### config.mk
export PLATFORM = asap7
export DESIGN_NAME = vend_sequencer
export DESIGN_NICKNAME = d
export VERILOG_FILES = /design/src/rtl/vend_pkg.sv /design/src/rtl/vend_rr_arbiter.sv /design/src/rtl/vend_sequencer.sv
export SDC_FILE = /design/constraint.sdc
export NUM_CORES = 1
export LEC_CHECK = 0
export ABC_AREA = 1
export BUFFER_PORTS_ARGS = -buffer_cell BUFx2_ASAP7_75t_R
export CORE_MARGIN = 1
export CORE_UTILIZATION = 40
export CORNER = TC
export CTS_CLUSTER_SIZE = 25
export DETAILED_ROUTE_END_ITERATION = 8
export PLACE_DENSITY_LB_ADDON = 0.12
export SETUP_SLACK_MARGIN = 20.0
export SYNTH_ARGS = -nofsm -noshare
export SYNTH_HDL_FRONTEND = slang
export SYNTH_SLANG_ARGS = --single-unit
### constraint.sdc
# times in ps, capacitances in fF
create_clock -name clk -period 265 [get_ports clk]
set_input_delay 0 -clock clk [delete_from_list [all_inputs] [get_ports clk]]
set_output_delay 0 -clock clk [all_outputs]
set_load 3 [all_outputs]
### src/rtl/vend_pkg.sv
// Shared coin/change codes and the sequencer state encoding for the vend_* blocks.
package vend_pkg;

  localparam logic [2:0] COIN_NONE = 3'b000;
  localparam logic [2:0] COIN_5    = 3'b001;
  localparam logic [2:0] COIN_10   = 3'b010;
  localparam logic [2:0] IDLE_CODE = 3'b011;

  localparam logic [2:0] CHG_NONE = 3'b000;
  localparam logic [2:0] CHG_5    = 3'b001;
  localparam logic [2:0] CHG_10   = 3'b010;
  localparam logic [2:0] CHG_15   = 3'b011;
  localparam logic [2:0] CHG_20   = 3'b100;

  typedef enum logic [2:0] {IDLE, GRANT, ISSUE, CANCEL, WAIT, DISPENSE} state_t;

  function automatic logic is_coin(input logic [2:0] code);
    return (code == COIN_5) || (code == COIN_10);
  endfunction

endpackage

### src/rtl/vend_rr_arbiter.sv
// Round-robin arbiter: grants the first request at/after the pointer; pointer moves past the winner on advance.
module vend_rr_arbiter #(
  parameter int N = 2,
  parameter int IDX_W = (N > 1) ? $clog2(N) : 1
) (
  input  logic             clk,
  input  logic             rst,
  input  logic [N-1:0]     req,
  input  logic             advance,
  output logic [N-1:0]     grant,
  output logic [IDX_W-1:0] grant_idx
);

  logic [IDX_W-1:0] ptr;
  logic             found;

  // NOTE: every combinational output gets a default before the search loop so no latch is inferred.
  always_comb begin
    grant     = '0;
    grant_idx = '0;
    found     = 1'b0;
    for (int i = 0; i < N; i++) begin
      if (!found && req[(int'(ptr) + i) % N]) begin
        found                     = 1'b1;
        grant[(int'(ptr) + i) % N] = 1'b1;
        grant_idx                 = IDX_W'((int'(ptr) + i) % N);
      end
    end
  end

  // NOTE: sequential state uses non-blocking assignments so all registers update from pre-edge values.
  always_ff @(posedge clk or posedge rst) begin
    if (rst) begin
      ptr <= '0;
    end else if (advance && found) begin
      ptr <= (grant_idx == IDX_W'(N - 1)) ? '0 : grant_idx + 1'b1;
    end
  end

endmodule

### src/rtl/vend_sequencer.sv
// Shares the vending core's coin input among NUM_REQ acceptors; drives dispense motor and refund pulse.
// Optional VEND_AUDIT_EN adds saturating vend_count and refund_total audit outputs.
module vend_sequencer #(
  parameter int NUM_REQ        = 2,
  parameter int RESP_LAT       = 2,
  parameter int DISP_CYCLES    = 8,
  parameter int TIMEOUT_CYCLES = 1000
) (
  input  logic                 clk,
  input  logic                 rst,
  input  logic [NUM_REQ-1:0]   coin_req,
  input  logic [3*NUM_REQ-1:0] coin_code,
  input  logic                 cancel_req,
  output logic [NUM_REQ-1:0]   coin_ack,
  output logic [2:0]           core_in,
  input  logic                 core_out,
  input  logic [2:0]           core_change,
  output logic                 motor_on,
  output logic                 refund_valid,
  output logic [2:0]           refund_amt,
  output logic                 coin_err,
  output logic                 busy
`ifdef VEND_AUDIT_EN
  ,
  output logic [15:0]          vend_count,
  output logic [15:0]          refund_total
`endif
);
  import vend_pkg::*;

  localparam int MAX_A = (RESP_LAT > DISP_CYCLES) ? RESP_LAT : DISP_CYCLES;
  localparam int MAX_P = (MAX_A > TIMEOUT_CYCLES) ? MAX_A : TIMEOUT_CYCLES;
  localparam int CNT_W = $clog2(MAX_P + 1);
  localparam int IDX_W = (NUM_REQ > 1) ? $clog2(NUM_REQ) : 1;
  localparam logic [CNT_W-1:0] TMO_MAX   = CNT_W'(TIMEOUT_CYCLES);
  localparam logic [CNT_W-1:0] WAIT_LAST = CNT_W'(RESP_LAT - 1);
  localparam logic [CNT_W-1:0] DISP_LAST = CNT_W'(DISP_CYCLES - 1);

  state_t             state, state_d;
  logic [2:0]         code_q, code_d;
  logic [NUM_REQ-1:0] coin_ack_d;
  logic               coin_err_d, motor_on_d, refund_valid_d;
  logic [2:0]         core_in_d, refund_amt_d;
  logic               credit_q, credit_d, cancel_q, cancel_d, vend_q, vend_d, vend_now;
  logic [2:0]         chg_q, chg_d, chg_now;
  logic [CNT_W-1:0]   tmo_q, tmo_d, cnt_q, cnt_d;
  logic               adv;
  logic [NUM_REQ-1:0] grant;
  logic [IDX_W-1:0]   grant_idx;

  vend_rr_arbiter #(.N(NUM_REQ), .IDX_W(IDX_W)) u_arb (
    .clk       (clk),
    .rst       (rst),
    .req       (coin_req),
    .advance   (adv),
    .grant     (grant),
    .grant_idx (grant_idx)
  );

  assign busy = (state != IDLE);

  always_comb begin
    state_d        = state;
    code_d         = code_q;
    coin_ack_d     = '0;
    coin_err_d     = 1'b0;
    core_in_d      = IDLE_CODE;
    motor_on_d     = 1'b0;
    refund_valid_d = 1'b0;
    refund_amt_d   = refund_amt;
    credit_d       = credit_q;
    cancel_d       = cancel_q;
    vend_d         = vend_q;
    chg_d          = chg_q;
    tmo_d          = '0;
    cnt_d          = '0;
    adv            = 1'b0;
    vend_now       = vend_q | core_out;
    chg_now        = (core_change != CHG_NONE) ? core_change : chg_q;
    unique case (state)
      IDLE: begin
        // Cancel (user or timeout) takes priority over a coin arriving the same cycle.
        if (credit_q && (cancel_req || tmo_q == TMO_MAX)) begin
          state_d   = CANCEL;
          core_in_d = COIN_NONE;
          cancel_d  = 1'b1;
        end else if (|coin_req) begin
          state_d    = GRANT;
          adv        = 1'b1;
          coin_ack_d = grant;
          code_d     = coin_code[3*grant_idx +: 3];
          coin_err_d = !is_coin(coin_code[3*grant_idx +: 3]);
        end else if (credit_q) begin
          tmo_d = (tmo_q == TMO_MAX) ? tmo_q : tmo_q + 1'b1;
        end
      end
      GRANT: begin
        if (is_coin(code_q)) begin
          state_d   = ISSUE;
          core_in_d = code_q;
        end else begin
          state_d = IDLE;
        end
      end
      ISSUE, CANCEL: begin
        if (state == ISSUE) credit_d = 1'b1;
        state_d = WAIT;
        vend_d  = 1'b0;
        chg_d   = CHG_NONE;
      end
      WAIT: begin
        vend_d = vend_now;
        chg_d  = chg_now;
        if (cnt_q == WAIT_LAST) begin
          state_d = IDLE;
          if (vend_now) begin
            state_d    = DISPENSE;
            motor_on_d = 1'b1;
            credit_d   = 1'b0;
          end
          if (chg_now != CHG_NONE) begin
            refund_valid_d = 1'b1;
            refund_amt_d   = chg_now;
            credit_d       = 1'b0;
          end
          if (cancel_q) begin
            credit_d = 1'b0;
            cancel_d = 1'b0;
          end
        end else begin
          cnt_d = cnt_q + 1'b1;
        end
      end
      DISPENSE: begin
        if (cnt_q == DISP_LAST) begin
          state_d = IDLE;
        end else begin
          cnt_d      = cnt_q + 1'b1;
          motor_on_d = 1'b1;
        end
      end
      default: state_d = IDLE;
    endcase
  end

  always_ff @(posedge clk or posedge rst) begin
    if (rst) begin
      state        <= IDLE;
      code_q       <= COIN_NONE;
      coin_ack     <= '0;
      coin_err     <= 1'b0;
      core_in      <= IDLE_CODE;
      motor_on     <= 1'b0;
      refund_valid <= 1'b0;
      refund_amt   <= CHG_NONE;
      credit_q     <= 1'b0;
      cancel_q     <= 1'b0;
      vend_q       <= 1'b0;
      chg_q        <= CHG_NONE;
      tmo_q        <= '0;
      cnt_q        <= '0;
    end else begin
      state        <= state_d;
      code_q       <= code_d;
      coin_ack     <= coin_ack_d;
      coin_err     <= coin_err_d;
      core_in      <= core_in_d;
      motor_on     <= motor_on_d;
      refund_valid <= refund_valid_d;
      refund_amt   <= refund_amt_d;
      credit_q     <= credit_d;
      cancel_q     <= cancel_d;
      vend_q       <= vend_d;
      chg_q        <= chg_d;
      tmo_q        <= tmo_d;
      cnt_q        <= cnt_d;
    end
  end

`ifdef VEND_AUDIT_EN
  logic [16:0] refund_sum;
  assign refund_sum = {1'b0, refund_total} + 17'(refund_amt) * 17'd5;

  always_ff @(posedge clk or posedge rst) begin
    if (rst) begin
      vend_count   <= '0;
      refund_total <= '0;
    end else begin
      if (state == WAIT && state_d == DISPENSE && vend_count != 16'hFFFF)
        vend_count <= vend_count + 16'd1;
      if (refund_valid)
        refund_total <= refund_sum[16] ? 16'hFFFF : refund_sum[15:0];
    end
  end
`endif

endmodule

### asap7_excerpts/config.mk
# From asap7/config.mk (excerpt)
# The design's config.mk overrides what is set with ?=.
export DONT_USE_CELLS          = *x1p*_ASAP7* *xp*_ASAP7*
export DONT_USE_CELLS          += SDF* ICG*
export IO_PLACER_H             ?= M4
export IO_PLACER_V             ?= M5
export MIN_ROUTING_LAYER       ?= M2
export MIN_CLK_ROUTING_LAYER   ?= M4
export MAX_ROUTING_LAYER       ?= M7
### asap7_excerpts/tech.lef
# From asap7/lef/asap7_tech_1x_201209.lef (excerpt)
LAYER M1
  TYPE ROUTING ;
  DIRECTION VERTICAL ;
  PITCH 0.036 ;
  WIDTH 0.018 ;
END M1
LAYER M2
  TYPE ROUTING ;
  DIRECTION HORIZONTAL ;
  WIDTH 0.018 ;
  PITCH 0.045 0.036 ;
END M2
LAYER M3
  TYPE ROUTING ;
  DIRECTION VERTICAL ;
  PITCH 0.036 ;
  WIDTH 0.018 ;
END M3
LAYER M4
  TYPE ROUTING ;
  DIRECTION HORIZONTAL ;
  PITCH 0.048 ;
  WIDTH 0.024 ;
END M4
LAYER M5
  TYPE ROUTING ;
  DIRECTION VERTICAL ;
  PITCH 0.048 ;
  WIDTH 0.024 ;
END M5
LAYER M6
  TYPE ROUTING ;
  DIRECTION HORIZONTAL ;
  PITCH 0.064 ;
  WIDTH 0.032 ;
END M6
LAYER M7
  TYPE ROUTING ;
  DIRECTION VERTICAL ;
  PITCH 0.064 ;
  WIDTH 0.032 ;
  TYPE ROUTING ;
  DIRECTION VERTICAL ;
END M7
# From asap7/lef/asap7sc7p5t_28_R_1x_220121a.lef (excerpt)
SITE asap7sc7p5t
  CLASS CORE ;
  SIZE 0.054 BY 0.270 ;
END asap7sc7p5t
### asap7_excerpts/setRC.tcl
# From asap7/setRC.tcl (excerpt)
# kohm/um and fF/um, for estimates until the routed wires are extracted.
set_layer_rc -layer M2 -resistance 4.62311E-02 -capacitance 1.84542E-01
set_layer_rc -layer M3 -resistance 3.63251E-02 -capacitance 1.53955E-01
set_layer_rc -layer M4 -resistance 2.03083E-02 -capacitance 1.89434E-01
set_layer_rc -layer M5 -resistance 1.93005E-02 -capacitance 1.71593E-01
set_layer_rc -layer M6 -resistance 1.18619E-02 -capacitance 1.76146E-01
set_layer_rc -layer M7 -resistance 1.25311E-02 -capacitance 1.47030E-01
set_wire_rc -signal -resistance 3.23151E-02 -capacitance 1.73323E-01
set_wire_rc -clock -resistance 5.13971E-02 -capacitance 1.44549E-01
### asap7_excerpts/cells.lib
/* Parts of the Liberty data used for synthesis and timing (excerpt, values as in the source). It
   holds, for a selection of cell families, the type with the most instances after synthesis of the
   first run. Some cells of the worst setup path after layout of the first run are included. Delay
   tables are given for some arcs of that path, cut to the rows and columns near its slews and
   loads. The other tables are samples, cut to their first index points. All files have the units
   and conditions of the first. Everything else is left out. */
/* asap7/lib/NLDM/asap7sc7p5t_AO_RVT_TT_nldm_211120.lib.gz */
library (asap7sc7p5t_AO_RVT_TT_nldm_211120) {
  delay_model : table_lookup;
  capacitive_load_unit (1,ff);
  leakage_power_unit : "1pW";
  time_unit : "1ps";
  voltage_unit : "1V";
  input_threshold_pct_fall : 50;
  input_threshold_pct_rise : 50;
  nom_temperature : 25;
  nom_voltage : 0.7;
  output_threshold_pct_fall : 50;
  output_threshold_pct_rise : 50;
  slew_lower_threshold_pct_fall : 10;
  slew_lower_threshold_pct_rise : 10;
  slew_upper_threshold_pct_fall : 90;
  slew_upper_threshold_pct_rise : 90;
  operating_conditions (PVT_0P7V_25C) {
    process : 1;
    temperature : 25;
    voltage : 0.7;
  }
  lu_table_template (delay_template_7x7_x1) {
    variable_1 : input_net_transition;
    variable_2 : total_output_net_capacitance;
  }
  cell (AOI21x1_ASAP7_75t_R) {
    area : 0.11664;
    pin (Y) {
      direction : output;
      function : "(!A1 * !B) + (!A2 * !B)";
      max_capacitance : 23.04;
      timing () {
        related_pin : "A1";
        timing_sense : negative_unate;
        timing_type : combinational;
        cell_rise (delay_template_7x7_x1) {
          index_1 ("10, 20, 40");
          index_2 ("1.44, 2.88, 5.76, 11.52");
          values ( \
            "13.9756, 19.7324, 31.0021, 53.3398", \
            "16.4899, 22.2574, 33.635, 56.0495", \
            "20.1967, 27.066, 38.7575, 61.2457" \
          );
        }
      }
    }
    pin (A1) {
      direction : input;
      capacitance : 1.11252;
      rise_capacitance : 1.09883;
      fall_capacitance : 1.11252;
    }
    pin (A2) {
      direction : input;
      capacitance : 0.963289;
      rise_capacitance : 0.963289;
      fall_capacitance : 0.962465;
    }
    pin (B) {
      direction : input;
      capacitance : 1.13437;
      rise_capacitance : 1.13437;
      fall_capacitance : 1.1324;
    }
  }
}
/* asap7/lib/NLDM/asap7sc7p5t_INVBUF_RVT_TT_nldm_220122.lib.gz */
library (asap7sc7p5t_INVBUF_RVT_TT_nldm_211120) {
  cell (INVx1_ASAP7_75t_R) {
    area : 0.04374;
    leakage_power () {
      value : 51.1588;
    }
    pin (Y) {
      direction : output;
      function : "!A";
      max_capacitance : 46.08;
    }
    pin (A) {
      direction : input;
      capacitance : 0.619928;
      rise_capacitance : 0.619928;
      fall_capacitance : 0.619647;
    }
  }
}
/* asap7/lib/NLDM/asap7sc7p5t_OA_RVT_TT_nldm_211120.lib.gz */
library (asap7sc7p5t_OA_RVT_TT_nldm_211120) {
  power_lut_template (power_template_7x7_x1) {
    variable_1 : input_transition_time;
    variable_2 : total_output_net_capacitance;
  }
  cell (OAI21x1_ASAP7_75t_R) {
    area : 0.11664;
    leakage_power () {
      value : 140.085;
    }
    pin (Y) {
      direction : output;
      function : "(!A1 * !A2) + (!B)";
      max_capacitance : 46.08;
      internal_power () {
        related_pin : "B";
        when : "(!A1 * A2)";
        rise_power (power_template_7x7_x1) {
          index_1 ("5, 10, 20");
          index_2 ("0.72, 1.44");
          values ( \
            "0.340016, 0.343668", \
            "0.330112, 0.336726", \
            "0.325808, 0.327741" \
          );
        }
      }
    }
    pin (A1) {
      direction : input;
      capacitance : 1.1124;
      rise_capacitance : 1.1124;
      fall_capacitance : 1.09705;
    }
    pin (A2) {
      direction : input;
      capacitance : 0.952497;
      rise_capacitance : 0.952497;
      fall_capacitance : 0.952422;
    }
    pin (B) {
      direction : input;
      capacitance : 1.25069;
      rise_capacitance : 1.24855;
      fall_capacitance : 1.25069;
    }
  }
}
/* asap7/lib/NLDM/asap7sc7p5t_SEQ_RVT_TT_nldm_220123.lib */
library (asap7sc7p5t_SEQ_RVT_TT_nldm_220123) {
  lu_table_template (delay_template_7x7) {
    variable_1 : input_net_transition;
    variable_2 : total_output_net_capacitance;
  }
  power_lut_template (passive_power_template_7x1) {
    variable_1 : input_transition_time;
  }
  cell (DFFASRHQNx1_ASAP7_75t_R) {
    area : 0.37908;
    leakage_power () {
      value : 288.555;
    }
    pin (QN) {
      direction : output;
      function : "IQN";
      max_capacitance : 46.08;
      timing () {
        related_pin : "CLK";
        timing_sense : non_unate;
        timing_type : rising_edge;
        cell_fall (delay_template_7x7) {
          index_1 ("20, 40, 80");
          index_2 ("1.44, 2.88, 5.76");
          values ( \
            "63.2169, 72.3062, 85.7377", \
            "68.8819, 77.9739, 91.4094", \
            "77.1001, 86.1947, 99.6339" \
          );
        }
      }
    }
    pin (CLK) {
      direction : input;
      capacitance : 0.462899;
      rise_capacitance : 0.462899;
      fall_capacitance : 0.461096;
      internal_power () {
        when : "(!D * !RESETN * !SETN * !QN)";
        rise_power (passive_power_template_7x1) {
          index_1 ("5, 10");
          values ( \
            "0.267014, 0.264108" \
          );
        }
      }
    }
    pin (D) {
      direction : input;
      capacitance : 0.561679;
      rise_capacitance : 0.561679;
      fall_capacitance : 0.558755;
    }
    pin (RESETN) {
      direction : input;
      capacitance : 0.73979;
      rise_capacitance : 0.73979;
      fall_capacitance : 0.737324;
    }
    pin (SETN) {
      direction : input;
      capacitance : 1.07945;
      rise_capacitance : 1.07724;
      fall_capacitance : 1.07945;
    }
    ff (IQN,IQNN) {
      clear : "!SETN";
      clocked_on : "CLK";
      next_state : "!D";
      preset : "!RESETN";
    }
  }
}
/* asap7/lib/NLDM/asap7sc7p5t_SIMPLE_RVT_TT_nldm_211120.lib.gz */
library (asap7sc7p5t_SIMPLE_RVT_TT_nldm_211120) {
  lu_table_template (delay_template_7x7_x1) {
    variable_1 : input_net_transition;
    variable_2 : total_output_net_capacitance;
  }
  cell (AND2x2_ASAP7_75t_R) {
    area : 0.08748;
    leakage_power () {
      value : 149.786;
    }
    pin (Y) {
      direction : output;
      function : "(A * B)";
      max_capacitance : 92.16;
      timing () {
        related_pin : "B";
        timing_sense : positive_unate;
        timing_type : combinational;
        cell_rise (delay_template_7x7_x1) {
          index_1 ("40, 80, 160");
          index_2 ("1.44, 2.88, 5.76");
          values ( \
            "29.1856, 32.8519, 39.2134", \
            "35.9253, 39.6315, 46.0417", \
            "44.7857, 48.6958, 55.1477" \
          );
        }
      }
    }
    pin (A) {
      direction : input;
      capacitance : 0.483326;
      rise_capacitance : 0.483326;
      fall_capacitance : 0.470103;
    }
    pin (B) {
      direction : input;
      capacitance : 0.526322;
      rise_capacitance : 0.526025;
      fall_capacitance : 0.526322;
    }
  }
  cell (NAND2x1_ASAP7_75t_R) {
    area : 0.08748;
    pin (Y) {
      direction : output;
      function : "(!A) + (!B)";
      max_capacitance : 46.08;
      timing () {
        related_pin : "A";
        timing_sense : negative_unate;
        timing_type : combinational;
        cell_rise (delay_template_7x7_x1) {
          index_1 ("10, 20, 40");
          index_2 ("1.44, 2.88");
          values ( \
            "15.154, 20.9162", \
            "18.7545, 24.5881", \
            "25.3203, 32.1452" \
          );
        }
      }
    }
    pin (A) {
      direction : input;
      capacitance : 0.990183;
      rise_capacitance : 0.990183;
      fall_capacitance : 0.953971;
    }
    pin (B) {
      direction : input;
      capacitance : 0.990331;
      rise_capacitance : 0.988843;
      fall_capacitance : 0.990331;
    }
  }
  cell (NOR3x1_ASAP7_75t_R) {
    area : 0.16038;
    pin (Y) {
      direction : output;
      function : "(!A * !B * !C)";
      max_capacitance : 46.08;
      timing () {
        related_pin : "B";
        timing_sense : negative_unate;
        timing_type : combinational;
        cell_fall (delay_template_7x7_x1) {
          index_1 ("20, 40");
          index_2 ("0.72, 1.44");
          values ( \
            "15.4353, 18.0565", \
            "20.5131, 23.8804" \
          );
        }
      }
    }
    pin (A) {
      direction : input;
      capacitance : 1.31584;
      rise_capacitance : 1.31584;
      fall_capacitance : 1.31276;
    }
    pin (B) {
      direction : input;
      capacitance : 1.27821;
      rise_capacitance : 1.22697;
      fall_capacitance : 1.27821;
    }
    pin (C) {
      direction : input;
      capacitance : 1.2352;
      rise_capacitance : 1.17855;
      fall_capacitance : 1.2352;
    }
  }
}
=== Use of the excerpt's cells after synthesis of the first run ===
{| class="wikitable"
|+ Cells by type
! library cell !! count !! area of all instances (sq um)
|-
| INVx1 || 47 || 2.056
|-
| DFFASRHQNx1 || 43 || 16.300
|-
| OAI21x1 || 21 || 2.449
|-
| AND2x2 || 20 || 1.750
|-
| NAND2x1 || 20 || 1.750
|-
| AOI21x1 || 7 || 0.816
|-
| NOR3x1 || 3 || 0.481
|-
| other types (25) || 89 || 9.302
|-
| all cells || 250 || 34.905
|}

=== Slew, load and delay along the final worst setup path of the first run ===
With extracted wires. A load is pins plus wire; the timer also models wire resistance, so a delay can differ from the table's value at that load.

* Path type: register -> register
* Launch clock arrival: 52.8 ps

{| class="wikitable"
|+ Arcs
! library cell !! pins !! edges !! input wire delay (ps) !! slew at the input (ps) !! load (fF) !! arc delay (ps)
|-
| DFFASRHQNx1 || CLK -> QN || rise -> fall || 0.0 || 36.2 || 2.62 || 75.1
|-
| NAND2x1 || A -> Y || fall -> rise || 0.2 || 36.7 || 1.82 || 25.9
|-
| NOR3x1 || B -> Y || rise -> fall || 0.1 || 28.1 || 1.20 || 19.4
|-
| AOI21x1 || A1 -> Y || fall -> rise || 0.1 || 20.3 || 2.97 || 22.6
|-
| AND4x2 || A -> Y || rise -> rise || 0.2 || 32.8 || 7.47 || 55.9
|-
| AND2x2 || B -> Y || rise -> rise || 0.9 || 44.9 || 0.83 || 28.4
|}

* Data arrival time: 281.8 ps
* Data required time: 306.8 ps
* Slack: 25.0 ps

==> impl_metrics.py, run 1 <==
metrics = {
    "critical_path": {
        "required_ps": 307,
        "critPathLaunchType": "flop",
        "worst-r2r-setup-slack_ps": 25,
        "path_class": "reg2reg",
        "crit_slowest_cell": "DFFASRHQNx1",
        "crit_path_end_kind": "flop",
        "critPathMaxFanout": 10,
        "path_cells": "NAND2x1, NOR3x1, AOI21x1, AND4x2, AND2x2",
        "cp.arrival_ps": 282,
        "cpPeakStageDelay_ps": 75,
    },
    "cells_and_area": {
        "nNetsFinal": 392,
        "antenna_cells": 0,
        "most-common-layout-cells": "BUFx2 (57), INVx1 (46), DFFASRHQNx1 (43), TIEHIx1 (43), BUFx3 (31)",
        "final_area_um2": 45.7,
        "n_fill_cell": 495,
        "final_common_cell": "BUFx2",
        "drive_gt1_frac": 0.378,
        "area_growth_pct": 30.8,
    },
    "outcome": {
        "status": "finished, violations left",
        "violations": "hold timing",
    },
    "sta": {
        "timing.fmax_mhz": 4170,
        "finalCriticalPeriod_ps": 240,
        "finalMaxSlewViolations": 0,
        "final-hold-violation-count": 1,
        "worstMarginPinSlew_ps": 68.3,
        "setup_viol": 0,
        "relSlewSlack": 0.787,
        "min_period_over_period": 0.906,
        "fin_worst_skew_ps": 5.38,
        "rsz0062_at_grt": "yes",
        "fin_setup_tns_ps": 0,
        "holdWs_ps": -0.197,
    },
    "placed_design": {
        "hpwl_um": 434,
        "numPortBuffers": 25,
        "placedInstanceArea_um2": 41.0,
        "gp_congestion": 0.520,
    },
    "detailed_routing": {
        "drt_iter0_drc": 46,
        "wl_per_cell_um": 1.28,
        "num_vias": 2392,
        "wirelength_um": 572,
        "via_per_inst": 5.36,
        "drcViolationCount": 0,
        "drtAntennaViolNets": 0,
        "drtPass1Iterations": 3,
    },
    "yosys": {
        "synth_area_per_cell_um2": 0.140,
        "synth.yosys.seq_area_share": 0.467,
        "synth-seq-cells": 43,
        "synth_cell_type_count": 32,
        "yosys_most_used_dff": "DFFASRHQNx1",
        "netlist_instances": 250,
        "async_flop_share": 1.00,
        "syn_area_um2": 34.9,
        "ys_warn_count": 1,
    },
    "floorplanning": {
        "io_pins": 27,
        "die_w_um": 11.3,
        "start_util": 0.409,
        "die-area_um2": 129,
        "die_h_um": 11.3,
        "coreArea_um2": 85.3,
        "rows": 34,
    },
    "clock_network": {
        "cts_buffers": 5,
        "cts_tree": "done",
        "clockBufferDepth": 2,
        "cts-root-buf": "BUFx2",
        "clock_sinks": 43,
        "clock_latency_ps": 54,
        "clk_pin_slew_ps": 39,
        "h-tree-depth": 2,
    },
    "pwr": {
        "vdd_drop_max_v": 0.00429,
        "leakagePower_uw": 0.0339,
        "cellPowerDensity_nw_per_um2": 16300,
    },
    "global_routing": {
        "grt_pass1_vias": 2276,
        "track_usage": 0.0600,
        "gr-total-overflow": 0,
        "grt_start_max_net_pins": 23,
        "grt_pass1_wl_um": 990,
    },
    "run": {
        "cap_viol_max_count": 0,
    },
    "min_path": {
        "hp-class": "in2reg",
    },
}
-- sequential cells by signal, summed over array words and instances (netlist names) --
signal	cells
credit_q	1
refund_valid	1
code_q	3
refund_amt	3
chg_q	3
cnt_q	10
tmo_q	10
motor_on	1
u_arb.ptr	1
cancel_q	1
core_in	2
coin_ack	2
state	3
vend_q	1
coin_err	1
-- report_power, final --
group	switching [µW]	total (µW)	internal (µW)	leakage (µW)
clock network	59.8	108	48.1	0.000887
logic	217	381	164	0.0263
registers	35.1	254	219	0.00671
total	312	743	431	0.0339
-- worst max-delay path, delay by kind of cell, from the launching register on --
kind	cells	cell delay, ps
AND/OR/NAND/NOR	4	130
AO/OA/AOI/OAI	1	23
flip-flops	1	75
-- kinds of logic after synthesis --
logic type	synth area share
other cells	0.00251
buf+inv	0.0823
compound gates	0.152
xor+xnor	0.0184
flops	0.467
simple gates	0.277
-- layer usage --
metal | routed length (µm) | vias up | GRT usage
M7 | 0 | - | 0
M6 | 0 | 0 | 0
M4 | 34 | 18 | 0.0157
M5 | 20 | 0 | 0.0207
M3 | 283 | 64 | 0.121
M1 | - | 993 | -
M2 | 234 | 1317 | 0.136
-- per-stage QoR --
step | setup WS (ps) | cells | utilization | power, µW
global placement | 15.2 | 391 | 0.481 | 595
detailed placement | 14.1 | 391 | 0.481 | 596
CTS | 14.0 | 433 | 0.521 | 731
finish | 25.0 | 446 | 0.536 | 743
floorplan | 20.1 | 292 | - | 534
global route | 14.3 | 446 | 0.536 | 775
-- cell type report --
| type | instances | area, µm² | share of cell area |
|---|---|---|---|
| well taps | 68 | 1.98 | 0.0434 |
| multi-input cells | 148 | 15.7 | 0.345 |
| repair buffers | 82 | 6.43 | 0.141 |
| inverters | 53 | 2.49 | 0.0546 |
| flip-flops and latches | 43 | 16.3 | 0.357 |
| clock buffers | 8 | 0.787 | 0.0172 |
| tie cells | 44 | 1.92 | 0.0421 |
-- timing repair --
action / in CTS / in global routing
setup buffers: 8 / 13
hold buffers: 26 / 0
pin swaps: 3 / 6
setup endpoints to repair: 18 / 25
gates resized for setup: 2 / 3
hold endpoints to repair: 28 / 0
-- Yosys cell counts, types with 2 or more instances --
library cell	n	area, µm²
INVx2	2	0.117
AOI21x1	7	0.816
DFFASRHQNx1	43	16.3
XOR2x2	4	0.642
OAI21x1	21	2.45
AO32x1	3	0.350
NAND3x1	3	0.481
NAND2x2	4	0.583
AND2x2	20	1.75
INVx3	3	0.219
NAND2x1	20	1.75
NOR2x2	6	0.875
BUFx3	2	0.175
OA22x2	2	0.292
AND3x1	15	1.31
NOR2x1	13	1.14
OR3x1	4	0.350
OA21x2	3	0.306
INVx1	47	2.06
AND4x1	4	0.408
AO21x1	11	0.962
NOR3x1	3	0.481
-- path summary, 6_finish.rpt --
path	startpoint	cells after the start	to
max	tmo_q[0]$_DFF_PP0_	5	tmo_q[1]$_DFF_PP0_
min	core_change[1]	6	refund_amt[1]$_DFFE_PP0P_
max reg2reg	tmo_q[0]$_DFF_PP0_	5	tmo_q[1]$_DFF_PP0_
min reg2reg	refund_amt[2]$_DFFE_PP0P_	1	refund_amt[2]$_DFFE_PP0P_
max in group asynchronous	rst	7	state[1]$_DFFE_PP0P_
min in group asynchronous	rst	6	core_in[1]$_DFF_PP1_
Power figures use the tool's default switching activity.
==> run 2, diff against run 1 <==
--- a/config.mk
+++ b/config.mk
@@ -10,10 +10,12 @@
 export CORE_MARGIN = 1
 export CORE_UTILIZATION = 40
 export CORNER = TC
-export CTS_CLUSTER_SIZE = 25
+export CTS_CLUSTER_SIZE = 10
 export DETAILED_ROUTE_END_ITERATION = 8
 export PLACE_DENSITY_LB_ADDON = 0.12
 export SETUP_SLACK_MARGIN = 20.0
 export SYNTH_ARGS = -nofsm -noshare
 export SYNTH_HDL_FRONTEND = slang
+export SYNTH_HIERARCHICAL = 1
+export SYNTH_MINIMUM_KEEP_SIZE = 0
 export SYNTH_SLANG_ARGS = --single-unit
==> impl_metrics.py, run 2 <==
metrics = {
    "cells_and_area": {
        "area_growth_pct": 34.0,
        "n_fill_cell": 481,
        "drive_gt1_frac": 0.365,
        "finalNonFillerCells": 471,
        "fin_util": 0.555,
        "final_common_cell": "BUFx2",
        "antenna_cells": 0,
        "reg_top3": "cnt_q (10), tmo_q (10)",
        "most-common-layout-cells": "BUFx2 (60), INVx1 (47), DFFASRHQNx1 (43), TIEHIx1 (43), BUFx3 (40)",
        "nNetsFinal": 417,
    },
    "global_routing": {
        "grt_pass1_wl_mm": 1.02,
        "grt_pass1_vias": 2434,
        "track_usage": 0.0569,
        "gr-total-overflow": 0,
        "grt_start_max_net_pins": 20,
    },
    "critical_path": {
        "crit_path_end_kind": "flop",
        "critPathMaxFanout": 8,
        "cp.arrival_ps": 288,
        "reg2reg_depth": 8,
        "required_ps": 301,
        "critPathLaunchType": "flop",
        "path_class": "reg2reg",
    },
    "pwr": {
        "cellPowerDensity_nw_per_um2": 16300,
        "p_sw_uw": 329,
        "combinationalPowerShare": 0.546,
        "switching_share": 0.423,
        "clkPwrFrac": 0.132,
        "intPower_uw": 449,
        "vdd_drop_max_v": 0.00373,
        "pwr-share-seq": 0.323,
        "leakagePower_uw": 0.0356,
    },
    "yosys": {
        "synth.yosys.seq_area_share": 0.457,
        "yosysTopAreaCellShare": 0.457,
        "synth_top_area_cell": "DFFASRHQNx1",
        "ys_top_cells_by_area": "DFFASRHQNx1 (46%), OAI21x1 (6.9%), NAND2x1 (6.4%), INVx1 (6.1%), NOR2x1 (6.1%)",
        "syn_area_um2": 35.7,
        "yosys_most_used_dff": "DFFASRHQNx1",
        "async_flop_share": 1.00,
        "synth-seq-cells": 43,
        "synth_most_common_cell": "INVx1",
        "ys_top_cells_by_count": "INVx1 (50), DFFASRHQNx1 (43), NAND2x1 (26)",
        "netlist_instances": 263,
        "ys_warn_count": 33,
        "synth_area_per_cell_um2": 0.136,
        "synth_cell_type_count": 29,
    },
    "floorplanning": {
        "die-area_um2": 131,
        "rows": 34,
        "io_pins": 27,
        "coreArea_um2": 86.3,
        "die_h_um": 11.4,
        "start_util": 0.414,
        "die_w_um": 11.4,
    },
    "placed_design": {
        "dp.cells": 410,
        "numPortBuffers": 25,
        "hpwl_um": 444,
        "dp_slack_ps": -0.628,
        "gp_congestion": 0.536,
    },
    "clock_network": {
        "clock_sinks": 43,
        "cts-root-buf": "BUFx2",
        "cts_tree": "done",
        "clockBufferDepth": 2,
        "clock_latency_ps": 55,
        "h-tree-depth": 2,
        "clk_pin_slew_ps": 40,
        "cts_buffers": 5,
    },
    "detailed_routing": {
        "drcViolationCount": 0,
        "drt_iter0_drc": 65,
        "wirelength_um": 590,
        "drtAntennaViolNets": 0,
        "via_per_inst": 5.31,
        "wl_per_cell_um": 1.25,
        "num_vias": 2503,
        "drtPass1Iterations": 3,
    },
    "outcome": {
        "status": "finished clean",
    },
    "sta": {
        "finalMaxSlewViolations": 0,
        "finalCriticalPeriod_ps": 251,
        "fin_worst_skew_ps": 6.50,
        "worstMarginPinSlew_ps": 61.9,
        "worst_slack_ps": 13.6,
        "relSlewSlack": 0.807,
        "fin_setup_tns_ps": 0,
        "min_period_over_period": 0.949,
        "rsz0062_at_grt": "yes",
        "final-hold-violation-count": 0,
        "setup_viol": 0,
        "timing.fmax_mhz": 3980,
    },
    "min_path": {
        "hp-class": "in2async",
    },
    "run": {
        "cap_viol_max_count": 0,
    },
}
run 2: layout make-up:
class	count	area, µm²	share of cell area
multi-input cells	156	16.6	0.347
well taps	68	1.98	0.0415
tie cells	44	1.92	0.0402
flip-flops and latches	43	16.3	0.341
repair buffers	95	7.65	0.160
inverters	57	2.67	0.0558
clock buffers	8	0.714	0.0149
run 2: repair_timing:
action                                  4_1_cts  5_1_grt
hold endpoints to repair                     24        0
setup buffers                                11       14
endpoints found under the setup margin       20       28
resized for setup                             5        4
pin swaps                                     6        8
hold buffers                                 28        0
run 2: final timing paths:
path	slack (ps)	start	end
max reg2reg	14	tmo_q[2]$_DFF_PP0_	tmo_q[9]$_DFF_PP0_
min in group clk	5	core_change[1]	chg_q[1]$_DFFE_PP0P_
min	1	rst	state[2]$_DFFE_PP0P_
min reg2reg	54	refund_amt[2]$_DFFE_PP0P_	refund_amt[2]$_DFFE_PP0P_
max in group asynchronous	184	rst	refund_amt[1]$_DFFE_PP0P_
max	14	tmo_q[2]$_DFF_PP0_	tmo_q[9]$_DFF_PP0_
run 2: power groups by stage:
| stage | combinational, µW | clock, µW | sequential [µW] |
|---|---|---|---|
| floorplan | 300 | 0 | 258 |
| global placement | 368 | 0 | 259 |
| detailed placement | 370 | 0 | 260 |
| CTS | 393 | 104 | 256 |
| global route | 449 | 109 | 255 |
| finish | 425 | 103 | 251 |
run 2: kinds of logic after synthesis:
| kind of cell | after synthesis | synth area share |
|---|---|---|
| simple gates | 104 | 0.282 |
| other cells | 3 | 0.00368 |
| compound gates | 44 | 0.136 |
| buf+inv | 61 | 0.0858 |
| flops | 43 | 0.457 |
| xor+xnor | 8 | 0.0359 |
run 2: per-layer routing:
layer / vias up / routed length (µm) / part of all wire / track usage
M3: 62 / 306 / 0.52 / 0.121
M5: 0 / 19 / 0.032 / 0.0165
M6: 0 / 0 / 0 / 0
M1: 1046 / - / - / -
M4: 21 / 24 / 0.041 / 0.0165
M7: - / 0 / 0 / 0
M2: 1374 / 240 / 0.41 / 0.123
run 2: metrics by stage:
stage	cell area, µm²	power [µW]	hold WS (ps)
2_1_floorplan	37.5	557	-17.6
3_3_place_gp	42.4	627	1.78
3_5_place_dp	42.4	629	2.24
4_1_cts	46.4	753	0.922
5_1_grt	47.8	813	1.70
6_report	47.8	779	1.32
run 2: worst max-delay path, cell delays in order, from the launching register on:
cell	delay (ps)
DFFASRHQNx1	77
NAND2x2	22
NOR2x1	15
NAND2x1	14
OAI21x1	14
AOI21x1	28
BUFx6f	26
NAND2x2	21
NOR2x2	14
